$ cat src/rtl/branch_recovery_ctrl.sv
// EX-stage misprediction recovery: redirect, front-end flush window and a single predictor-update pulse.
// Optional performance counters are enabled by defining BRC_PERF_CNT_EN.
module branch_recovery_ctrl #(
    parameter int PC_BITS      = 32,
    parameter int FLUSH_CYCLES = 2,
    parameter int CNT_BITS     = 3
) (
    input  logic               clk,
    input  logic               rst,
    input  logic               EX_valid,
    input  logic               EX_brn,
    input  logic [PC_BITS-1:0] EX_pc,
    input  logic [PC_BITS-1:0] EX_alu_out,
    input  logic               EX_true_taken,
    input  logic               EX_pred_taken,
    input  logic [PC_BITS-1:0] EX_pred_target,
    input  logic               MEM_stall,
    output logic               redirect_valid,
    output logic [PC_BITS-1:0] redirect_pc,
    output logic               flush_front,
    output logic               bp_upd_en,
    output logic               mispredict,
    output logic [31:0]        perf_branches,
    output logic [31:0]        perf_mispredicts
);
    typedef enum logic [1:0] {IDLE, PEND, FLUSH} state_t;

    localparam logic [CNT_BITS-1:0] CNT_INIT = CNT_BITS'(FLUSH_CYCLES - 1);

    state_t              state_q;
    logic [CNT_BITS-1:0] cnt_q;
    logic [CNT_BITS-1:0] cnt_d;
    logic [PC_BITS-1:0]  pend_pc_q;
    logic                resolve;
    logic                fire;
    logic [PC_BITS-1:0]  correct_pc;

    assign resolve    = EX_valid & EX_brn & (state_q != FLUSH);
    assign mispredict = resolve & ((EX_pred_taken != EX_true_taken) |
                                   (EX_true_taken & (EX_pred_target != EX_alu_out)));
    assign correct_pc = EX_true_taken ? EX_alu_out : EX_pc + PC_BITS'(4);
    assign cnt_d      = cnt_q - CNT_BITS'(1);

    // A redirect fires either immediately from IDLE or on the release of a stalled one.
    assign fire = ((state_q == IDLE) & mispredict & ~MEM_stall) |
                  ((state_q == PEND) & ~MEM_stall);

    always_comb begin
        redirect_valid = fire;
        flush_front    = fire | (state_q == FLUSH);
        bp_upd_en      = ((state_q == IDLE) & resolve & ~MEM_stall) |
                         ((state_q == PEND) & ~MEM_stall);
        redirect_pc    = '0;
        if (state_q == PEND)
            redirect_pc = pend_pc_q;
        else if (fire)
            redirect_pc = correct_pc;
    end

    always_ff @(posedge clk) begin
        if (rst) begin
            state_q   <= IDLE;
            cnt_q     <= '0;
            pend_pc_q <= '0;
        end else begin
            case (state_q)
                IDLE: begin
                    if (mispredict && !MEM_stall) begin
                        state_q <= (FLUSH_CYCLES == 1) ? IDLE : FLUSH;
                        cnt_q   <= CNT_INIT;
                    end else if (mispredict && MEM_stall) begin
                        state_q   <= PEND;
                        pend_pc_q <= correct_pc;
                    end
                end
                PEND: begin
                    if (!MEM_stall) begin
                        state_q <= (FLUSH_CYCLES == 1) ? IDLE : FLUSH;
                        cnt_q   <= CNT_INIT;
                    end
                end
                FLUSH: begin
                    // Counter holds the squash cycles still owed, this one included.
                    if (!MEM_stall) begin
                        cnt_q <= cnt_d;
                        if (cnt_d == '0)
                            state_q <= IDLE;
                    end
                end
                default: state_q <= IDLE;
            endcase
        end
    end

`ifdef BRC_PERF_CNT_EN
    logic [31:0] perf_br_q;
    logic [31:0] perf_mp_q;

    always_ff @(posedge clk) begin
        if (rst) begin
            perf_br_q <= '0;
            perf_mp_q <= '0;
        end else begin
            if (bp_upd_en)
                perf_br_q <= perf_br_q + 32'd1;
            if (redirect_valid)
                perf_mp_q <= perf_mp_q + 32'd1;
        end
    end

    assign perf_branches    = perf_br_q;
    assign perf_mispredicts = perf_mp_q;
`else
    assign perf_branches    = 32'd0;
    assign perf_mispredicts = 32'd0;
`endif

endmodule

$ cat config.mk
export PLATFORM = ihp-sg13g2
export DESIGN_NAME = branch_recovery_ctrl
export DESIGN_NICKNAME = d
export VERILOG_FILES = /design/src/rtl/branch_recovery_ctrl.sv
export SDC_FILE = /design/constraint.sdc
export NUM_CORES = 1
export LEC_CHECK = 0
export ABC_CLOCK_PERIOD_IN_PS = 2400
export BUFFER_PORTS_ARGS = -buffer_cell sg13g2_buf_4
export CAP_MARGIN = 20
export CORE_MARGIN = 20
export CORE_UTILIZATION = 35
export DETAILED_ROUTE_END_ITERATION = 12
export PLACE_DENSITY = 0.57
export SETUP_SLACK_MARGIN = 0.2
export SLEW_MARGIN = 20
export SYNTH_ARGS = -nofsm -noshare
export SYNTH_HDL_FRONTEND = slang
export SYNTH_SLANG_ARGS = --single-unit
$ cat constraint.sdc
create_clock -name clk -period 2.4 [get_ports clk]
set_input_delay 0.36 -clock clk [delete_from_list [all_inputs] [get_ports clk]]
set_output_delay 0.36 -clock clk [all_outputs]
set_load 0.03 [all_outputs]
==> results of run 1 <==
[kinds of logic (layout without fill, tap and decap cells)]
group	count (synthesis)	count (layout)	synth area share (%)
AOI/OAI and AO/OA	147	147	19.8
buffers and inverters	128	233	13.4
DFF	37	37	25.0
xor gates and xnor gates	45	45	9.01
other	2	101	0.200
and+or+nand+nor	251	251	32.6
[sequential cells by signal, indices dropped and copies added, names as in the netlist]
name	flops
state_q	2
pend_pc_q	32
cnt_q	3
[synth_stat cells (all sizes together) (3+ instances only)]
cell	instances
a21oi	49
or2	3
or3	15
or4	6
a21o	17
and2	24
nor3	15
a221oi	5
nand4	15
nor2b	12
nand3b	5
nand3	36
nand2	58
inv	13
xor2	37
and3	6
nor4	22
nor2	24
xnor2	8
nand2b	9
o21ai	71
a22oi	5
buf	115
dfrbpq	37
[final timing paths]
path	start	slack, ns	cells past startpoint	endpoint
setup / recovery	EX_pred_target[18]	0.26	9	redirect_pc[7]
hold / removal	pend_pc_q[8]	0.30	2	pend_pc_q[8]
setup reg to reg	state_q[1]	0.81	8	pend_pc_q[22]
hold reg to reg	pend_pc_q[8]	0.30	2	pend_pc_q[8]
[worst min-delay path, cell delays in order (launching register included)]
cell      delay, ns
dfrbpq_1       0.18
o21ai_1        0.04
a21oi_1        0.05
[layout by cell type (no fill, tap or decap), types with 4 or more instances in the layout]
master | synthesis | routed
nand3_1 | 36 | 36
nand4_1 | 15 | 15
nand3b_1 | 5 | 5
nor2_1 | 24 | 24
nor4_2 | 2 | 4
nor4_1 | 20 | 18
or3_1 | 15 | 15
xor2_1 | 37 | 37
tiehi | 1 | 37
a21o_1 | 17 | 17
a21oi_1 | 49 | 49
buf_1 | 99 | 62
and3_1 | 6 | 5
inv_1 | 13 | 16
buf_8 | 1 | 10
nor3_1 | 13 | 13
xnor2_1 | 8 | 8
buf_2 | 11 | 5
or4_1 | 6 | 6
and2_1 | 24 | 24
buf_4 | 4 | 139
nand2_1 | 58 | 58
dfrbpq_1 | 37 | 37
nand2b_1 | 9 | 9
a221oi_1 | 5 | 5
o21ai_1 | 71 | 71
nor2b_1 | 12 | 12
a22oi_1 | 5 | 5
tielo | 1 | 64
[routing by layer]
metal,track usage [%],up-vias,wire length (µm)
Metal1,-,2387,-
Metal2,23.4,2154,12600
Metal3,14.3,87,10300
Metal4,0.457,0,716
Metal5,0,-,0
[power by group through the flow]
| stage | registers, µW | logic (µW) | clock network [µW] |
|---|---|---|---|
| floorplan | 872 | 259 | 0 |
| global placement | 876 | 426 | 0 |
| detailed placement | 876 | 427 | 0 |
| CTS | 868 | 430 | 478 |
| global route | 869 | 482 | 506 |
| finish | 869 | 444 | 462 |
[per-stage QoR]
stage          instances  total power, µW  setup WS [ns]  area (µm²)
6_report             814             1780          0.257        9900
3_5_place_dp         791             1300          0.136        9500
5_1_grt              814             1860          0.166        9900
3_3_place_gp         791             1300          0.155        9500
4_1_cts              803             1780          0.217        9750
2_1_floorplan        709             1130          0.555        7970
[repair_timing]
action | in CTS | in global routing
setup endpoints to repair | 21 | 27
setup buffers | 0 | 11
resized for setup | 2 | 7
cloned | 0 | 0
pin swaps | 1 | 10
[final cells by class]
class	instances	area [µm²]	area share (%)
multi-input cells	443	4470	45.2
repair buffers	208	2580	26.1
flip-flops and latches	37	1810	18.3
tie cells	101	733	7.41
clock buffers	9	212	2.14
inverters	13	70.8	0.715
clock inverters	3	16.3	0.165
==> reports/qor.yml, run 1 <==
grt_use_total_pct: 9.26
routed_wl_mm: 23.6
cp-end-kind: "output port"
crit_path_start_kind: "primary input"
crit_type: "in -> out"
cp.arrival_ns: 1.78
tap_cells: 0
p_leak_uw: 0.682
clkSinkCount: 37
tightest_slew_ns: 0.531
nets: 916
post_synth_num_cell_types: 32
path_cells: "buf_4 > xor2_1 > nor4_2 > nand4_1 > or3_1 > and3_2 > buf_2 > a21o_1 > buf_4"
worstHoldPathType: "reg -> reg"
switchingPower_uw: 453
powerDensity_mw_per_mm2: 179
critical_path.slowest_cell: "or3_1"
setup-tns-final_ns: 0
synthesis.area_mm2: 0.00725
clkTransAtPathRegs_ns: 0.03
outcome: "finished clean"
cp_num_buf_inv: 3
fanout_violations: 0
fillers: 1269
port_buffers: 138
grt_remaining_overflow: 0
drive_gt1_share_pct: 19.9
start_util_pct: 36.1
whs_ns: 0.305
gp_routability_congestion: 0.587
row_count: 37
ys_top_cells_by_area: "dfrbpq_1, buf_1, o21ai_1"
post-route-util_pct: 49.3
synth_cells: 610
cts_tree: "done"
hpwlAfterDp_mm: 20.6
hold_viol: 0
die_w_um: 184
ctsRootBufferMaster: "buf_8"
syn_to_final_growth_pct: 36.6
p_sw_share_pct: 25.5
maxCapViolations: 0
vias: 4628
fp.coreArea_mm2: 0.0201
antenna_found_initial: 0
p_int_uw: 1320
die_area_mm2: 0.0338
fin_crit_ns: 2.14
cts-htree-levels: 3
clkPwrFrac_pct: 26.0
finalCritPeriodShare_pct: 89.3
firstDrtPassIters: 4
relSlewSlack_pct: 78.8
ys.flop_type: "dfrbpq_1"
antenna_left: 0
insertion_delay_ns: 0.17
slew_violations: 0
combPwrFrac_pct: 25.0
hold_buffers: 0
yosysTopAreaCell: "dfrbpq_1"
ys_seq_area_share_pct: 25.0
ys_seq_elements: 37
path_common_cell: "buf_4"
finClkSkew_ns: 0.00668
synth_top_area_share_pct: 25.0
yosysWarnings: 1
rsz0062_at_grt: "yes"
ios: 203
avgRoutedWirePerCell_um: 29.0
vias_per_cell: 5.69
pwr-share-seq_pct: 48.9
grt_pass1_wl_mm: 34.6
crit_family: "simple AND/OR/NAND/NOR gates"
cp_slowest_stage_delay_ns: 0.26
ir_worst_vdd_uv: 4810
synth_area_per_cell_um2: 11.9
grt_max_degree: 9
grt_pass1_vias: 4708
crit_fanout: 7
cts_max_path_buffers: 2
setup_viol: 0
drc_errors: 0
drtIter0Drc: 358
clock.fmax_mhz: 467
cts_buffers: 9
required_ns: 2.04
diodes: 0
die_h_um: 184
Power figures use the tool's default switching activity.
==> run 2: changes to the inputs <==
--- a/config.mk
+++ b/config.mk
@@ -5,7 +5,7 @@
 export SDC_FILE = /design/constraint.sdc
 export NUM_CORES = 1
 export LEC_CHECK = 0
-export ABC_CLOCK_PERIOD_IN_PS = 2400
+export ABC_CLOCK_PERIOD_IN_PS = 2300
 export BUFFER_PORTS_ARGS = -buffer_cell sg13g2_buf_4
 export CAP_MARGIN = 20
 export CORE_MARGIN = 20
==> constraint.sdc (replaced) <==
create_clock -name clk -period 2.3 [get_ports clk]
set_input_delay 0.345 -clock clk [delete_from_list [all_inputs] [get_ports clk]]
set_output_delay 0.345 -clock clk [all_outputs]
set_load 0.03 [all_outputs]
==> run 2 against run 1 <==
  * Sequential cell count stayed put
  * Critical path depth is 1 lower
  * Hold slack better by 0.00093 ns
  * Cell count is 0.74% higher
  * Combinational power is 4.5% higher
  * Sequential share of layout area is 0.19 points lower
  * Global-route usage is 0.27 points higher
  * Die area stayed put
  * First-iteration DRC count is 20% lower
  * Count of clock-buffer cells in the layout stayed put
  * Power is 5.0% higher
  * Largest power group unchanged
==> reports/qor.yml, run 2 (synthesis results as in run 1) <==
final_cells: 820  # +0.74%
multi_input_area_mm2: 0.00447  # unchanged
largest_register: "pend_pc_q"
syn_to_final_growth_pct: 38.0
antenna_found_initial: 0  # unchanged
drc_errors: 0  # unchanged
crit_path_start_kind: "primary input"
drtIter0Drc: 287  # -20%
cts-htree-levels: 3  # unchanged
antenna_left: 0  # unchanged
drive_gt1_share_pct: 20.9  # +0.95 points
regArea_mm2: 0.00181  # unchanged
clkSinkCount: 37  # unchanged
gp_routability_congestion: 0.585  # -0.24%
nets: 922  # +0.66%
cts_tree: "done"
maxCapViolations: 0  # unchanged
fillers: 1241  # -2.2%
fp.coreArea_mm2: 0.0201  # unchanged
hold_viol: 0  # unchanged
ir_worst_vdd_uv: 3470  # -28%
ctsRootBufferMaster: "buf_8"
cp-end-kind: "output port"
clkTransAtPathRegs_ns: 0.03  # about the same
tap_cells: 0  # unchanged
final_cell_mix: "buf_4, o21ai_1, tielo"
largest_registers: "pend_pc_q: 32 flops, cnt_q: 3 flops, state_q: 2 flops"
die_area_mm2: 0.0338  # unchanged
grt_use_total_pct: 9.53  # +0.27 points
routed_wl_mm: 24.1  # +2.2%
fanout_violations: 0  # unchanged
grt_remaining_overflow: 0  # unchanged
mostFrequentLayoutCell: "buf_4"
hold_buffers: 0  # unchanged
largest_register_ff_count: 32  # unchanged
cp.arrival_ns: 1.65  # -0.13 ns
crit_type: "in -> out"
relSlewSlack_pct: 72.6  # -6.2 points
finClkSkew_ns: 0.00496  # -0.00173 ns
worstHoldPathType: "reg -> reg"
wl_metal3_mm: 10.5  # +2.2%
finalCritPeriodShare_pct: 86.8
p_leak_uw: 0.682  # about the same
vias: 4722  # +2.0%
rsz0062_at_grt: "no"
required_ns: 1.96  # -0.08 ns
dp_cells: 803  # +1.5%
grt_pass1_wl_mm: 35.4  # +2.1%
clock.fmax_mhz: 501
slew_violations: 0  # unchanged
route.metal4.wl_mm: 1.00  # +40%
hpwlAfterDp_mm: 20.9  # +1.8%
setup_viol: 0  # unchanged
setup-tns-final_ns: 0  # unchanged
p_total_uw: 1860  # +5.0%
firstDrtPassIters: 4  # unchanged
outcome: "finished clean"
tightest_slew_ns: 0.686  # +0.155 ns
row_count: 37  # unchanged
cts_buffers: 9  # unchanged
route.layer.metal2.wl_mm: 12.6  # about the same
insertion_delay_ns: 0.17  # about the same
crit_fanout: 5  # -2
die_w_um: 184  # unchanged
whs_ns: 0.306  # +0.000931 ns
port_buffers: 138  # unchanged
ios: 203  # unchanged
avgRoutedWirePerCell_um: 29.4  # +1.4%
start_util_pct: 36.1  # unchanged
grt_max_degree: 9  # unchanged
cts_max_path_buffers: 2  # unchanged
vias_per_cell: 5.76  # +1.3%
die_h_um: 184  # unchanged
diodes: 0  # unchanged
fin_crit_ns: 2.00
grt_pass1_vias: 4809  # +2.1%
powerDensity_mw_per_mm2: 186  # +3.9%
run 2: cell count changes in the layout (fill, tap and decap cells not counted):
cell / previous run / this run
buf_2: 5 / 7
buf_8: 10 / 13
buf_4: 139 / 145
and3_1: 5 / 6
buf_1: 62 / 58
buf_16: 1 / 0
and3_2: 1 / 0
run 2: cell type report:
class,instances,area share [%]
Clock buffer,9,2.12
Clock inverter,3,0.163
Sequential cell,37,18.1
Timing Repair Buffer,214,26.8
Tie cell,101,7.33
Multi-Input combinational cell,443,44.7
Inverter,13,0.708
run 2: repair_timing:
| item | in CTS | in global routing |
|---|---|---|
| cloned | 0 | 0 |
| endpoints found under the setup margin | 14 | 24 |
| setup buffers | 1 | 4 |
| resized for setup | 1 | 3 |
| pin swaps | 1 | 4 |
run 2: stage by stage:
stage               setup slack, ns  instance area [µm²]  util, %
finish                        0.303                10000     49.8
global route                  0.191                10000     49.8
CTS                           0.222                 9930     49.5
detailed placement            0.177                 9680     48.2
global placement              0.166                 9680     48.2
floorplan                     0.485                 7970        -
run 2: path summary, 6_finish.rpt:
check,end,start,slack [ns],cells after the start
hold / removal,pend_pc_q[9],pend_pc_q[9],0.31,2
setup reg to reg,pend_pc_q[21],state_q[1],0.65,5
hold reg to reg,pend_pc_q[9],pend_pc_q[9],0.31,2
setup / recovery,redirect_pc[24],EX_pc[18],0.30,8
run 2: critical path: stages:
cell and delay, ns:
buf_4 0.08, nand3_1 0.23, nor4_2 0.30, buf_1 0.17, a21o_1 0.12, nand3_1 0.13, a21o_1 0.18, buf_4 0.10
run 2: power by group:
part | switching, µW | total [µW] | internal, µW
Combinational | 274 | 464 | 190
Sequential | 8.76 | 906 | 897
Clock | 201 | 493 | 291
run 2: metal layers:
| layer | GRT usage [%] | up-vias | share of wire, % |
|---|---|---|---|
| Metal1 | - | 2399 | - |
| Metal2 | 23.9 | 2197 | 52 |
| Metal3 | 14.8 | 126 | 44 |
| Metal4 | 0.564 | 0 | 4.1 |
| Metal5 | 0 | - | 0 |
==> run 3: changes to the inputs <==
--- a/config.mk
+++ b/config.mk
@@ -5,7 +5,7 @@
 export SDC_FILE = /design/constraint.sdc
 export NUM_CORES = 1
 export LEC_CHECK = 0
-export ABC_CLOCK_PERIOD_IN_PS = 2300
+export ABC_CLOCK_PERIOD_IN_PS = 2000
 export BUFFER_PORTS_ARGS = -buffer_cell sg13g2_buf_4
 export CAP_MARGIN = 20
 export CORE_MARGIN = 20
@@ -13,6 +13,7 @@
 export DETAILED_ROUTE_END_ITERATION = 12
 export PLACE_DENSITY = 0.57
 export SETUP_SLACK_MARGIN = 0.2
+export SKIP_LAST_GASP = 1
 export SLEW_MARGIN = 20
 export SYNTH_ARGS = -nofsm -noshare
 export SYNTH_HDL_FRONTEND = slang
==> constraint.sdc (replaced) <==
create_clock -name clk -period 2 [get_ports clk]
set_input_delay 0.3 -clock clk [delete_from_list [all_inputs] [get_ports clk]]
set_output_delay 0.3 -clock clk [all_outputs]
set_load 0.03 [all_outputs]
==> run 3 against run 2 <==
  * First-iteration DRC count down 3.5%
  * Via count down 0.66%
  * Sequential cell count unchanged
  * Utilization up 1.6 points
  * Power up 16%
  * Largest cell class unchanged
  * Critical endpoint is now redirect_valid
  * Die area unchanged
  * Setup slack worse by 0.24 ns
  * Hold slack worse by 0.033 ns
==> reports/qor.yml, run 3 (synthesis results as in run 1) <==
cts_buffers: 9  # unchanged
firstDrtPassIters: 4  # unchanged
grt_use_total_pct: 9.46  # -0.076 points
hpwlAfterDp_mm: 21.0  # +0.25%
grt_max_degree: 9  # unchanged
powerDensity_mw_per_mm2: 210  # +12%
rsz0062_at_grt: "yes"
cts_max_path_buffers: 2  # unchanged
syn_to_final_growth_pct: 42.5
clock.fmax_mhz: 517
final_cell_mix: "buf_4, buf_1, o21ai_1"
cp.arrival_ns: 1.63  # -0.02 ns
slew_violations: 0  # unchanged
cts_tree: "done"
finalCritPeriodShare_pct: 96.7
grt_remaining_overflow: 0  # unchanged
fillers: 1244  # +0.24%
hold_viol: 0  # unchanged
cp-end-kind: "output port"
avgRoutedWirePerCell_um: 28.9  # -1.8%
port_buffers: 138  # unchanged
outcome: "finished clean"
start_util_pct: 36.1  # unchanged
ir_worst_vdd_uv: 4760  # +37%
die_area_mm2: 0.0338  # unchanged
fanout_violations: 0  # unchanged
tightest_slew_ns: 0.272  # -0.414 ns
die_w_um: 184  # unchanged
mostFrequentLayoutCell: "buf_4"
largest_register: "pend_pc_q"
switchingPower_uw: 562  # +16%
vias_per_cell: 5.59  # -2.9%
wl_metal3_mm: 10.4  # -1.8%
row_count: 37  # unchanged
p_int_uw: 1600  # +16%
crit_type: "in -> out"
nets: 941  # +2.1%
ios: 203  # unchanged
drc_errors: 0  # unchanged
fp.coreArea_mm2: 0.0201  # unchanged
clkSinkCount: 37  # unchanged
maxCapViolations: 0  # unchanged
die_h_um: 184  # unchanged
fin_crit_ns: 1.93
p_sw_share_pct: 26.0  # about the same
grt_pass1_wl_mm: 35.4  # unchanged
finClkSkew_ns: 0.00331  # -0.00165 ns
crit_path_start_kind: "primary input"
route.metal4.wl_um: 501  # -50%
insertion_delay_ns: 0.17  # about the same
p_leak_uw: 0.665  # -2.5%
routed_wl_mm: 24.2  # +0.43%
relSlewSlack_pct: 89.2  # +17 points
required_ns: 1.70  # -0.26 ns
pwr-share-seq_pct: 48.1  # -0.5 points
antenna_found_initial: 0  # unchanged
crit_fanout: 4  # -1
vias: 4691  # -0.66%
reg2reg_slack_ns: 0.56  # -0.09 ns
route.layer.metal2.wl_mm: 13.4  # +6.2%
hold_buffers: 0  # unchanged
combPwrFrac_pct: 25.7  # +0.8 points
clkPwrFrac_pct: 26.2  # -0.3 points
antenna_left: 0  # unchanged
largest_registers: "pend_pc_q: 32 flops, cnt_q: 3 flops, state_q: 2 flops"
ctsRootBufferMaster: "buf_8"
gp_routability_congestion: 0.583  # -0.34%
drive_gt1_share_pct: 21.8  # +0.96 points
tap_cells: 0  # unchanged
diodes: 0  # unchanged
final_cells: 839  # +2.3%
cts-htree-levels: 3  # unchanged
setup_viol: 0  # unchanged
worstHoldPathType: "in -> reg"
largest_register_ff_count: 32  # unchanged
grt_pass1_vias: 4846  # +0.77%
whs_ns: 0.273  # -0.0327 ns
dp_cells: 813  # +1.2%
drtIter0Drc: 277  # -3.5%
post-route-util_pct: 51.4  # +1.6 points
clkTransAtPathRegs_ns: 0.03  # about the same
[run 3: area by class of cell]
| class | instances | area (µm²) | area share, % |
|---|---|---|---|
| Tie cell | 101 | 733 | 7.10 |
| Inverter | 13 | 72.6 | 0.703 |
| Clock inverter | 3 | 16.3 | 0.158 |
| Clock buffer | 9 | 212 | 2.06 |
| Multi-Input combinational cell | 443 | 4520 | 43.8 |
| Timing Repair Buffer | 233 | 2960 | 28.7 |
| Sequential cell | 37 | 1810 | 17.6 |
[run 3: worst max-delay path, cell delays in order]
cell and delay, ns:
buf_16 0.06, xor2_1 0.13, nor4_2 0.17, buf_2 0.11, nand4_1 0.11, buf_2 0.12
or3_1 0.18, buf_2 0.11, o21ai_1 0.13, buf_2 0.12, inv_2 0.03, buf_8 0.08
[run 3: per-stage QoR]
step                area, µm²  setup WS [ns]  total power, µW  TNS, ns
floorplan                7970          0.275             1360        0
global placement         9760        -0.0163             1570  -0.0890
detailed placement       9760        -0.0262             1580  -0.0662
CTS                     10200         0.0999             2150        0
global route            10300        -0.0267             2250  -0.0552
finish                  10300         0.0656             2160        0
[run 3: power by group through the flow]
stage                     Clock [µW]  Sequential, µW  Combinational, µW
after floorplan                    0            1050                310
after global placement             0            1050                520
after detailed placement           0            1050                525
after CTS                        574            1040                538
after global routing             611            1040                600
final                            566            1040                556
[run 3: repair_timing]
| action | in CTS | in global routing |
|---|---|---|
| gates resized for setup | 11 | 16 |
| cloned | 0 | 0 |
| pin swaps | 17 | 18 |
| endpoints found under the setup margin | 35 | 35 |
| setup buffers | 8 | 6 |
[run 3: routing by layer]
| metal | up-vias | share of wire, % | global-route usage [%] |
|---|---|---|---|
| Metal5 | - | 0.029 | 0 |
| Metal4 | 2 | 2.1 | 0 |
| Metal3 | 103 | 43 | 14.6 |
| Metal2 | 2148 | 55 | 24.4 |
| Metal1 | 2438 | - | - |
[run 3: path summary, 6_finish.rpt]
| check | to | start | cells past startpoint |
|---|---|---|---|
| max | redirect_valid | EX_pred_target[1] | 12 |
| min | pend_pc_q[8] | rst | 2 |
| max reg2reg | pend_pc_q[6] | state_q[0] | 7 |
| min reg2reg | pend_pc_q[8] | pend_pc_q[8] | 2 |
